--- config.mk ---
export PLATFORM = ihp-sg13g2
export DESIGN_NAME = temporal_encoder_flat
export DESIGN_NICKNAME = d
export VERILOG_FILES = /design/src/rtl/temporal_encoder_if.sv /design/src/rtl/temporal_encoder.sv /design/src/flat_wrapper.sv
export SDC_FILE = /design/constraint.sdc
export NUM_CORES = 1
export LEC_CHECK = 0
export ABC_AREA = 0
export ABC_CLOCK_PERIOD_IN_PS = 1050
export BUFFER_PORTS_ARGS = -buffer_cell sg13g2_buf_2
export CORE_UTILIZATION = 27
export DETAILED_ROUTE_END_ITERATION = 6
export PLACE_DENSITY = 0.44
export SLEW_MARGIN = 25
export SYNTH_ARGS = -nofsm -noshare
export SYNTH_HDL_FRONTEND = slang
export SYNTH_SLANG_ARGS = --single-unit
--- constraint.sdc ---
create_clock -name aclk -period 1.05 [get_ports aclk]
set_input_delay 0.315 -clock aclk [delete_from_list [all_inputs] [get_ports aclk]]
set_output_delay 0.315 -clock aclk [all_outputs]
set_load 0.05 [all_outputs]
--- src/rtl/temporal_encoder_if.sv ---
// Load handshake into the temporal encoder: a spike slot (or null) offered
// under valid/ready.
interface temporal_encoder_if #(
  parameter int VAL_W = 4
);
  logic             in_valid;
  logic             in_ready;
  logic [VAL_W-1:0] in_value;
  logic             in_null;

  modport master (output in_valid, output in_value, output in_null, input in_ready);
  modport slave  (input in_valid, input in_value, input in_null, output in_ready);
endinterface

--- src/rtl/temporal_encoder.sv ---
// Binary-to-temporal encoder: the buffered value promoted on each grst sets the
// slot in which a PULSE_WIDTH-long spike rises within the gamma cycle.
module temporal_encoder #(
  parameter int GAMMA_CYCLE_WIDTH = 16,
  parameter int PULSE_WIDTH       = 8,
  parameter int VAL_W             = $clog2(GAMMA_CYCLE_WIDTH)
) (
  input  logic                aclk,
  input  logic                rst,
  input  logic                grst,
  temporal_encoder_if.slave   in_if,
  output logic                spike,
  output logic                act_valid
);

  localparam int            CW  = $clog2(GAMMA_CYCLE_WIDTH) + 1;
  localparam logic [CW-1:0] SAT = CW'(GAMMA_CYCLE_WIDTH);

  logic [CW-1:0]    cnt_reg, cnt_next;
  logic             pend_valid_reg, pend_valid_next;
  logic [VAL_W-1:0] pend_value_reg, pend_value_next;
  logic             pend_null_reg, pend_null_next;
  logic [VAL_W-1:0] act_value_reg, act_value_next;
  logic             act_live_reg, act_live_next;
  logic             spike_reg, spike_next;
  logic             load;
  logic [CW:0]      win_lo, win_hi, slot_ext;

  assign load = in_if.in_valid & ~pend_valid_reg;

  always_comb begin
    cnt_next        = cnt_reg;
    pend_valid_next = pend_valid_reg;
    pend_value_next = pend_value_reg;
    pend_null_next  = pend_null_reg;
    act_value_next  = act_value_reg;
    act_live_next   = act_live_reg;

    if (grst) begin
      cnt_next        = '0;
      // Out-of-range values (non-power-of-2 gamma) behave like null.
      act_live_next   = pend_valid_reg & ~pend_null_reg & (CW'(pend_value_reg) < SAT);
      act_value_next  = pend_value_reg;
      pend_valid_next = 1'b0;
    end else if (cnt_reg != SAT) begin
      cnt_next = cnt_reg + CW'(1);
    end

    // A load coinciding with grst lands in pending and waits for the next grst.
    if (load) begin
      pend_valid_next = 1'b1;
      pend_value_next = in_if.in_value;
      pend_null_next  = in_if.in_null;
    end

    // The spike is registered, so the window is evaluated on next-cycle slot/value.
    win_lo     = (CW+1)'(act_value_next);
    win_hi     = win_lo + (CW+1)'(PULSE_WIDTH);
    slot_ext   = {1'b0, cnt_next};
    spike_next = act_live_next && (cnt_next != SAT) &&
                 (slot_ext >= win_lo) && (slot_ext < win_hi);
  end

  always_ff @(posedge aclk) begin
    if (rst) begin
      cnt_reg        <= SAT;
      pend_valid_reg <= 1'b0;
      pend_value_reg <= '0;
      pend_null_reg  <= 1'b0;
      act_value_reg  <= '0;
      act_live_reg   <= 1'b0;
      spike_reg      <= 1'b0;
    end else begin
      cnt_reg        <= cnt_next;
      pend_valid_reg <= pend_valid_next;
      pend_value_reg <= pend_value_next;
      pend_null_reg  <= pend_null_next;
      act_value_reg  <= act_value_next;
      act_live_reg   <= act_live_next;
      spike_reg      <= spike_next;
    end
  end

  assign in_if.in_ready = ~pend_valid_reg;
  assign spike          = spike_reg;
  assign act_valid      = act_live_reg;

endmodule
--- src/flat_wrapper.sv ---
// flat-port wrapper written by rule: the top's interface ports become plain ports
module temporal_encoder_flat 
#(
  parameter int GAMMA_CYCLE_WIDTH = 16,
  parameter int PULSE_WIDTH       = 8,
  parameter int VAL_W             = $clog2(GAMMA_CYCLE_WIDTH)
)
  (aclk, rst, grst, spike, act_valid, in_if_in_valid, in_if_in_value, in_if_in_null, in_if_in_ready);
  temporal_encoder_if #(.VAL_W(VAL_W)) in_if_i ();
  input  logic aclk;
  input  logic rst;
  input  logic grst;
  output logic spike;
  output logic act_valid;
  input wire logic [$bits(in_if_i.in_valid)-1:0] in_if_in_valid;
  input wire logic [$bits(in_if_i.in_value)-1:0] in_if_in_value;
  input wire logic [$bits(in_if_i.in_null)-1:0] in_if_in_null;
  output wire logic [$bits(in_if_i.in_ready)-1:0] in_if_in_ready;
  assign in_if_i.in_valid = in_if_in_valid;
  assign in_if_i.in_value = in_if_in_value;
  assign in_if_i.in_null = in_if_in_null;
  assign in_if_in_ready = in_if_i.in_ready;
  temporal_encoder #(.GAMMA_CYCLE_WIDTH(GAMMA_CYCLE_WIDTH), .PULSE_WIDTH(PULSE_WIDTH), .VAL_W(VAL_W)) u_core (.aclk(aclk), .rst(rst), .grst(grst), .in_if(in_if_i), .spike(spike), .act_valid(act_valid));
endmodule
# --- Word level (Yosys, flattened, before mapping) ---
# Cells that the tools add are included.
word_totals:
  register_bits: 17
  in_bits: 9
  out_inout_bits: 3
  word_cells: 27
op_classes:
  add_sub_neg: 2
  order_cmp: 2
  n_eq_ne: 2
  mux: 6
  bitwise: 4
  n_reduce_logical: 4
op_table:
  columns: ["cell", "count"]
  rows:
  - ["$mux W5", 2]
  - ["$ne A5 B5 Y1 const B", 2]
  - ["$lt A5 B6 Y1", 1]
  - ["$add A4 B4 Y5 const B", 1]
  - ["$add A5 B1 Y5 const B", 1]
  - ["$ge A5 B4 Y1", 1]
  - ["$mux W4", 1]
  - ["$logic_and A1 B1 Y1", 3]
  - ["$mux W1", 3]
  - ["$and A1 B1 Y1", 2]
  - ["$not A1 Y1", 2]
  - ["$reduce_bool A2 Y1", 1]

# --- Logic depth before layout (Yosys ltp) ---
# Gate-level depths: netlist of run 1.
logic_depth:
  word_depth: 7
  depth_mapped: 7

# --- Worst setup path before layout of run 1 ---
# Ideal clock, no wire load.
synth_path:
  kind: "input port to flip-flop"
  from: "in grst"
  to: "reg u_core.spike_reg, in the netlist u_core.spike"
  setup_time_ps: 132
  t_arrival_ps: 910
  t_required_ps: 918
  slack_ps: 8
  stages: 6
  n_path_buf: 0
  cell_sequence: "mux2_2 -> and2_1 -> a21o_1 -> a22oi_1 -> o21ai_1 -> nand4_1"
synth_via:
  elab_chain_len: 5
synth_rtl:
  columns: ["item", "line_no", "text"]
  rows:
  - ["from (decl)", "flat_wrapper.sv:12", "input logic grst;"]
  - ["parallel branches: the longest is 4 deep, another holds $lt A5 B6 Y1", null, null]
  - ["$logic_and A1 B1 Y1 (*)", "temporal_encoder.sv:61", "(slot_ext >= win_lo) && (slot_ext < win_hi);"]
  - ["to (signal assigned)", "temporal_encoder.sv:80", "spike_reg <= spike_next;"]
  - ["to (decl)", "temporal_encoder.sv:25", "logic spike_reg, spike_next;"]
# Mark *: on every way between the ends.
# A chain may end at the register's enable or synchronous reset.

# --- Worst setup path in the final report of run 1 ---
layout_path:
  from: "reg u_core.cnt_reg[2]"
  to: "reg u_core.spike_reg, in the netlist u_core.spike"
layout_via:
  elab_chain_len: 7
layout_rtl:
  columns: ["item", "line_no", "text"]
  rows:
  - ["from (decl)", "temporal_encoder.sv:19", "logic [CW-1:0] cnt_reg, cnt_next;"]
  - ["from (signal assigned)", "temporal_encoder.sv:74", "cnt_reg <= cnt_next;"]
  - ["$add A5 B1 Y5 / $ne A5 B5 Y1 (equally long branches)", "temporal_encoder.sv:46, temporal_encoder.sv:45", null]
  - ["$mux W5 (*)", "temporal_encoder.sv:45", "end else if (cnt_reg != SAT) begin"]
  - ["$mux W5 (*)", "temporal_encoder.sv:39", "if (grst) begin"]
  - ["parallel branches: the longest is 3 deep, another holds $ge A5 B4 Y1", null, null]
  - ["$logic_and A1 B1 Y1 (*)", "temporal_encoder.sv:61", null]
# Marks and branches as above.

==> metrics.txt, run 1 <==
Worst Hold Endpoint=u_core.pend_null_reg; max-fanout violation count=0; Worst path depth=6; Die Ht=112 um; Filler Cell Count=376; run status=finished with violations; TritonCTS Sinks=17; Die ar.=12400 um2; post-route ant nets=0; PD cells=666 nW/um2; initial antenna violation count=0; fmax=917 MHz; reg2reg end=u_core.spike; most common cell after layout, fill and taps aside=buf_1; CP Launch Type=register; Avg WL per Cell=18.6 um; First-pass DRT Iterations=4; fin nets=163; CTS clk-pin slew, worst paths=0.04 ns; CP max stage delay=0.20 ns; row count=19; worst relative slew slack=0.919; RSZ-0062 raised after global routing=true; Total Power=1.38 mW; Area Growth Syn to Fin=31.5%; crit path DAT=1.15 ns; Final setup viols=1; most frequent cells in the layout=26 x buf_1, 17 x tiehi, 13 x nand2_1, 13 x dfrbpq_1, 12 x buf_2; post-route setup slack=-0.0408 ns; Yosys cell types=23; GRT overflow=0; fin crit share=1.04; vias in the first global route=835; Max Slew Vio Count=0; GRT Resource Usage Total=0.0362; number of diodes=0; initial DRC count=47; Largest register FFs=5; CP Launch Point=u_core.cnt_reg[2]; RR Startpoint=u_core.cnt_reg[2]; final hold vios=0; Slew @ Worst Pin=0.202 ns; Non-Filler Instances=155; routability cong.=0.475; slowest CP cell=dfrbpq_2; Initial Util=0.290; DRT Wirelength=2880 um; R2R cell count=6; Ports=12; placed insts=139; hold depth=2; layout cell share with drive strength beyond 1=0.174; total CTS buffers=5; tap cells=0; Setup Slack @ Placement=-0.205 ns; Via density=4.97; failing checks=negative setup slack; Hold Path Class=in -> reg; Yosys warnings=1; Req. time, crit path=1.11 ns; critical path's most frequent cell=o21ai_1; Max clock buf depth=2; Post-Syn Area per Cell=16.6 um2; PortBufs=11; Critical Path Fanout Max=4; Lkg Pwr=213 nW; synthesized area=1580 um2; register-to-register setup slack=-0.04 ns; crit path kind=reg -> reg; die width=112 um; crit-path cells=or2_1, o21ai_1, a21o_1, a22oi_1, o21ai_1, nand4_1; largest net degree at the start of global routing=9; HP Start=rst; global-route wire length before repair=4690 um; Post-Syn Instances=95; Crit path max-delay family=compound AO/OA/AOI/OAI gates; CTS tree=done; peak supply drop=0.00797 V; core area=5450 um2; Clock Latency Late Sink=0.19 ns; HPWL after DPL=2130 um; H-tree Lvls=2; Final TNS setup=-0.0408 ns; Post-route DRC=0; Clock Skew=0.00564 ns; sequential-to-total area share from yosys stat=0.527; Synth Register Bits=17; Buf/Inv on CP=0; min cycle time layout=1.09 ns; crit end category=register; Max-Cap Viols=0; Root Buffer=buf_4; Vias=770
[cell usage after synthesis, drive strengths merged]
cell type	n	area, um2
dfrbpq	17	833
nand2	13	94.3
a21oi	9	81.6
nor2	9	65.3
nand2b	6	54.4
nor2b	6	54.4
or2	5	47.2
mux2	4	78.0
a21o	3	38.1
and2	3	27.2
nand3	3	27.2
nand4	3	32.7
o21ai	3	27.2
xor2	3	43.5
buf	2	21.8
nor3	2	18.1
a22oi	1	10.8
inv	1	5.44
nand3b	1	12.7
tiehi	1	7.26
[how the worst max path moves through the flow]
stage                         to  slack (ns)
CTS                 u_core.spike       -0.04
global route        u_core.spike       -0.13
global placement    u_core.spike       -0.18
detailed placement  u_core.spike       -0.21
finish              u_core.spike       -0.04
floorplan           u_core.spike       0.008
[per-stage QoR]
step,hold slack [ns],cell area (um2),utilization
2_1_floorplan,0.269,1700,-
3_3_place_gp,0.289,1910,0.351
3_5_place_dp,0.291,1910,0.351
4_1_cts,0.256,2070,0.380
5_1_grt,0.264,2080,0.381
6_report,0.275,2080,0.381
[repair_timing]
| action | CTS | global route |
|---|---|---|
| hold buffers | 0 | 0 |
| setup buffers | 8 | 1 |
| setup endpoints to repair | 1 | 2 |
| resized for setup | 3 | 3 |
| pin swaps | 8 | 4 |
[cell type report]
type	instances	area (um2)	share of cell area
clock buffer	5	72.6	0.0349
clock inverter	3	16.3	0.00786
inverter	1	5.44	0.00262
multi-input combinational	74	722	0.348
sequential	17	840	0.404
tie	17	123	0.0594
timing repair buffer	38	298	0.143
[cells by family after synthesis]
logic type,count (synthesis),share of synthesized area
flip-flops,17,0.527
AO/OA/AOI/OAI,16,0.0999
other,1,0.00459
buffers and inverters,3,0.0172
multiplexers,4,0.0494
AND/OR/NAND/NOR,51,0.274
XOR/XNOR,3,0.0276
[report_power, final]
group          switching, mW  total (mW)  internal, mW
registers            0.00865       0.913         0.904
logic                 0.0654       0.121        0.0559
clock network          0.166       0.350         0.184
total                  0.241        1.38          1.14
[routing by layer]
metal / routed length (um) / track usage
Metal2: 1610 / 0.0921
Metal5: 0 / 0
Metal3: 1240 / 0.0570
Metal4: 29 / 0
(Power assumes the default switching activity.)
==> run 2: changes to the inputs <==
ABC_CLOCK_PERIOD_IN_PS = 1400   (was 1050)
PLACE_DENSITY = 0.43   (was 0.44)
clock period = 1.4 ns   (was 1.05 ns; I/O delays follow)
==> run 2 against run 1 <==
  * Core utilization is 3.4 points lower
  * Critical endpoint unchanged
  * Highest routed layer unchanged
  * Global-route usage fell by 0.28 points
  * Via count decreased by 11%
  * Count of clock-buffer cells in the layout did not move
  * First-iteration DRC count is 26% lower
  * Worst hold slack improved by 0.022 ns
  * Total power fell by 26%
  * Combinational power fell by 36%
  * The run now ends clean
  * Non-clock buffer count shrank 23
  * Sequential power decreased by 25%
  * Clock power is 26% lower
==> metrics.txt, run 2 (synthesis gave the netlist of run 1 again) <==
Setup Buffers After CTS=0; crit path DAT=1.28 ns; post-route ant nets=0; Max-Cap Viols=0; Metal4 wire len=41 um; total CTS buffers=5; max-fanout violation count=0; crit end category=register; tap cells=0; Clock Latency Late Sink=0.19 ns; RSZ-0062 raised after global routing=false; placed insts=124; PD cells=539 nW/um2; Final setup viols=0; number of diodes=0; core area=5450 um2; GRT overflow=0; fmax=829 MHz; Post-route DRC=0; HPWL after DPL=1980 um; Hold Path Class=reg -> reg; global-route wire length before repair=4340 um; Final TNS setup=0 ns; Hold Buf Count CTS=0; worst relative slew slack=0.923; wl on Metal2=1310 um; initial antenna violation count=0; Critical Path Fanout Max=7; PortBufs=11; Die ar.=12400 um2; crit path kind=in -> reg; Max Slew Vio Count=0; vias in the first global route=751; Largest register FFs=5; final hold vios=0; run status=finished clean; CTS clk-pin slew, worst paths=0.04 ns; Non-Filler Instances=132; most frequent cells in the layout=17 x dfrbpq_1, 17 x tiehi, 13 x nand2_1, 11 x buf_2; H-tree Lvls=2; DRT Wirelength=2520 um; Lkg Pwr=224 nW; Avg WL per Cell=19.1 um; Max clock buf depth=2; Clock Skew=0.00435 ns; Initial Util=0.290; fin nets=140; TritonCTS Sinks=17; Via density=5.20; Ports=12; CTS resizes=0; Die Ht=112 um; Vias=687; CP Launch Type=input pin; routability cong.=0.473; row count=19; Root Buffer=buf_4; Area Growth Syn to Fin=19.7%; Req. time, crit path=1.47 ns; min cycle time layout=1.21 ns; Layout Utilization=0.347; Setup Slack @ Placement=-0.000806 ns; die width=112 um; GRT Resource Usage Total=0.0334; CTS tree=done; Metal3 Wirelength=1170 um; post-route setup slack=0.194 ns; hold slack=0.297 ns; peak supply drop=0.00339 V; layout cell share with drive strength beyond 1=0.152; fin crit share=0.862; First-pass DRT Iterations=4; Slew @ Worst Pin=0.193 ns; initial DRC count=35; largest net degree at the start of global routing=8
## run 2: changes by cell type in the layout (fill, tap and decap cells not counted), sizes merged
cell,delta
buf,-23
## run 2: path summary, 6_finish.rpt
kind,start,end,slack [ns],depth (start not counted)
worst min register to register,u_core.pend_null_reg,u_core.pend_null_reg,0.30,2
worst max-delay path,grst,u_core.spike,0.19,8
worst min-delay path,u_core.pend_null_reg,u_core.pend_null_reg,0.30,2
worst max register to register,u_core.cnt_reg[2],u_core.spike,0.27,6
## run 2: metal layers
metal	share of wire	GRT usage	vias up
Metal4	0.016	0	0
Metal1	-	-	386
Metal3	0.46	0.0544	12
Metal5	0	0	-
Metal2	0.52	0.0824	289
## run 2: area by class of cell
type / instances / area (um2)
multi-input cells: 74 / 713
flip-flops and latches: 17 / 833
clock inverters: 3 / 16.3
repair buffers: 15 / 129
tie cells: 17 / 123
clock buffers: 5 / 72.6
fillers: 379 / 3550
inverters: 1 / 5.44
## run 2: power breakdown
| group | internal (mW) | total (mW) | switching, mW |
|---|---|---|---|
| sequential | 0.677 | 0.684 | 0.00699 |
| combinational | 0.0340 | 0.0772 | 0.0432 |
| clock | 0.138 | 0.259 | 0.121 |
| total | 0.849 | 1.02 | 0.171 |
## run 2: through the flow
step | area [um2] | power, mW
2_1_floorplan | 1700 | 0.745
3_3_place_gp | 1800 | 0.769
3_5_place_dp | 1800 | 0.769
4_1_cts | 1890 | 1.04
5_1_grt | 1890 | 1.07
6_report | 1890 | 1.02
## run 2: critical path, cell delays in order
cell and delay, ns:
buf_2 0.10, buf_1 0.15, nand3b_1 0.11, a21oi_1 0.14
nand2_1 0.11, nor3_1 0.11, nand3_1 0.10, nand4_1 0.05
==> run 3: changes to the inputs <==
==> constraint.sdc (replaced) <==
create_clock -name aclk -period 1.4 [get_ports aclk]
set_input_delay 0.14 -clock aclk [delete_from_list [all_inputs] [get_ports aclk]]
set_output_delay 0.14 -clock aclk [all_outputs]
set_load 0.05 [all_outputs]
==> run 3 against run 2 <==
  * Non-clock buffer count unchanged
  * Clock power about the same
  * Sequential share of layout area unchanged
  * Wire length down 0.71%
  * Count of clock-buffer cells in the layout unchanged
  * Clock skew down 0.0015 ns
  * Total power down 0.16%
  * Via count down 2.5%
  * Sequential power about the same
  * Die area unchanged
  * Final cell count unchanged
==> metrics.txt, run 3 (synthesis gave the netlist of run 1 again) <==
Root Buffer=buf_4; final hold vios=0; Filler Cell Count=368; layout cell share with drive strength beyond 1=0.152; RSZ-0062 raised after global routing=false; Lkg Pwr=228 nW; GRT Resource Usage Total=0.0319; H-tree Lvls=2; Via density=5.08; CP Launch Type=register; Area Growth Syn to Fin=19.7%; Total Power=1.02 mW; Setup Slack @ Placement=0.243 ns; Avg WL per Cell=19.0 um; crit-path cells=or2_1, o21ai_1, a21o_1, a22oi_1, o21ai_1, nand4_1; run status=finished clean; Slew @ Worst Pin=0.199 ns; Max clock buf depth=2; DRT Wirelength=2510 um; routability cong.=0.472; Final TNS setup=0 ns; Largest register FFs=5; crit path DAT=1.19 ns; max-fanout violation count=0; First-pass DRT Iterations=2; Die Ht=112 um; post-route setup slack=0.268 ns; Hold Path Class=in -> reg; tap cells=0; core area=5450 um2; Max Slew Vio Count=0; largest net degree at the start of global routing=9; design area=1890 um2; Final setup viols=0; Clock Skew=0.00288 ns; CP max stage delay=0.22 ns; Setup Buffers After CTS=0; Die ar.=12400 um2; fin nets=140; row count=19; GRT overflow=0; number of diodes=0; Max-Cap Viols=0; die width=112 um; vias in the first global route=688; Ports=12; Critical Path Fanout Max=5; DP Area=1800 um2; initial antenna violation count=0; fmax=883 MHz; worst relative slew slack=0.920; Layout Utilization=0.347; TritonCTS Sinks=17; Post-route DRC=0; initial DRC count=20; Initial Util=0.290; HPWL after DPL=1940 um; PD cells=538 nW/um2; CTS clk-pin slew, worst paths=0.04 ns; slowest CP cell=dfrbpq_1; min cycle time layout=1.13 ns; critical path's most frequent cell=o21ai_1; total CTS buffers=5; Hold Buf Count CTS=0; Clock Latency Late Sink=0.19 ns; Req. time, crit path=1.46 ns; PortBufs=11; crit end category=register; fin crit share=0.809; global-route wire length before repair=4110 um; post-route ant nets=0; CTS tree=done; Vias=670; crit path kind=reg -> reg; CTS resizes=0; peak supply drop=0.00297 V; most frequent cells in the layout=17 x dfrbpq_1, 17 x tiehi, 13 x nand2_1, 11 x buf_2
==> run 3: metrics by stage <==
step	instances	hold slack [ns]
after floorplan	111	0.193
after global placement	124	0.295
after detailed placement	124	0.297
after CTS	132	0.0926
after global routing	132	0.100
final	132	0.0987
==> run 3: final timing paths <==
kind,cells past startpoint,to,slack (ns),start
max,6,u_core.spike,0.27,u_core.cnt_reg[1]
min,2,u_core.act_valid,0.1,rst
max reg2reg,6,u_core.spike,0.27,u_core.cnt_reg[1]
min reg2reg,2,u_core.pend_value_reg[0],0.30,u_core.pend_value_reg[0]
==> run 3: area by class of cell <==
| class | instances | area, um2 | share of cell area |
|---|---|---|---|
| sequential | 17 | 833 | 0.440 |
| multi-input combinational | 74 | 713 | 0.377 |
| timing repair buffer | 15 | 129 | 0.0681 |
| tie | 17 | 123 | 0.0652 |
| clock buffer | 5 | 72.6 | 0.0384 |
| clock inverter | 3 | 16.3 | 0.00863 |
| inverter | 1 | 5.44 | 0.00288 |
==> run 3: power breakdown <==
part / switching [mW] / total [mW] / internal, mW
Clock: 0.120 / 0.257 / 0.138
Combinational: 0.0434 / 0.0774 / 0.0340
Sequential: 0.00689 / 0.684 / 0.677
==> run 3: critical path, delay by kind of cell, from the launching register on <==
kind / cells / cell delay [ns]
AOI/OAI and AO/OA: 4 / 0.55
DFF: 1 / 0.22
and+or+nand+nor: 2 / 0.23
==> run 3: metal layers <==
layer / vias to the layer above / wire length, um / global-route usage / part of all wire
Metal4: 0 / 5 / 0 / 0.0020
Metal3: 2 / 1140 / 0.0527 / 0.45
Metal1: 388 / - / - / -
Metal5: - / 0 / 0 / 0
Metal2: 280 / 1360 / 0.0781 / 0.54
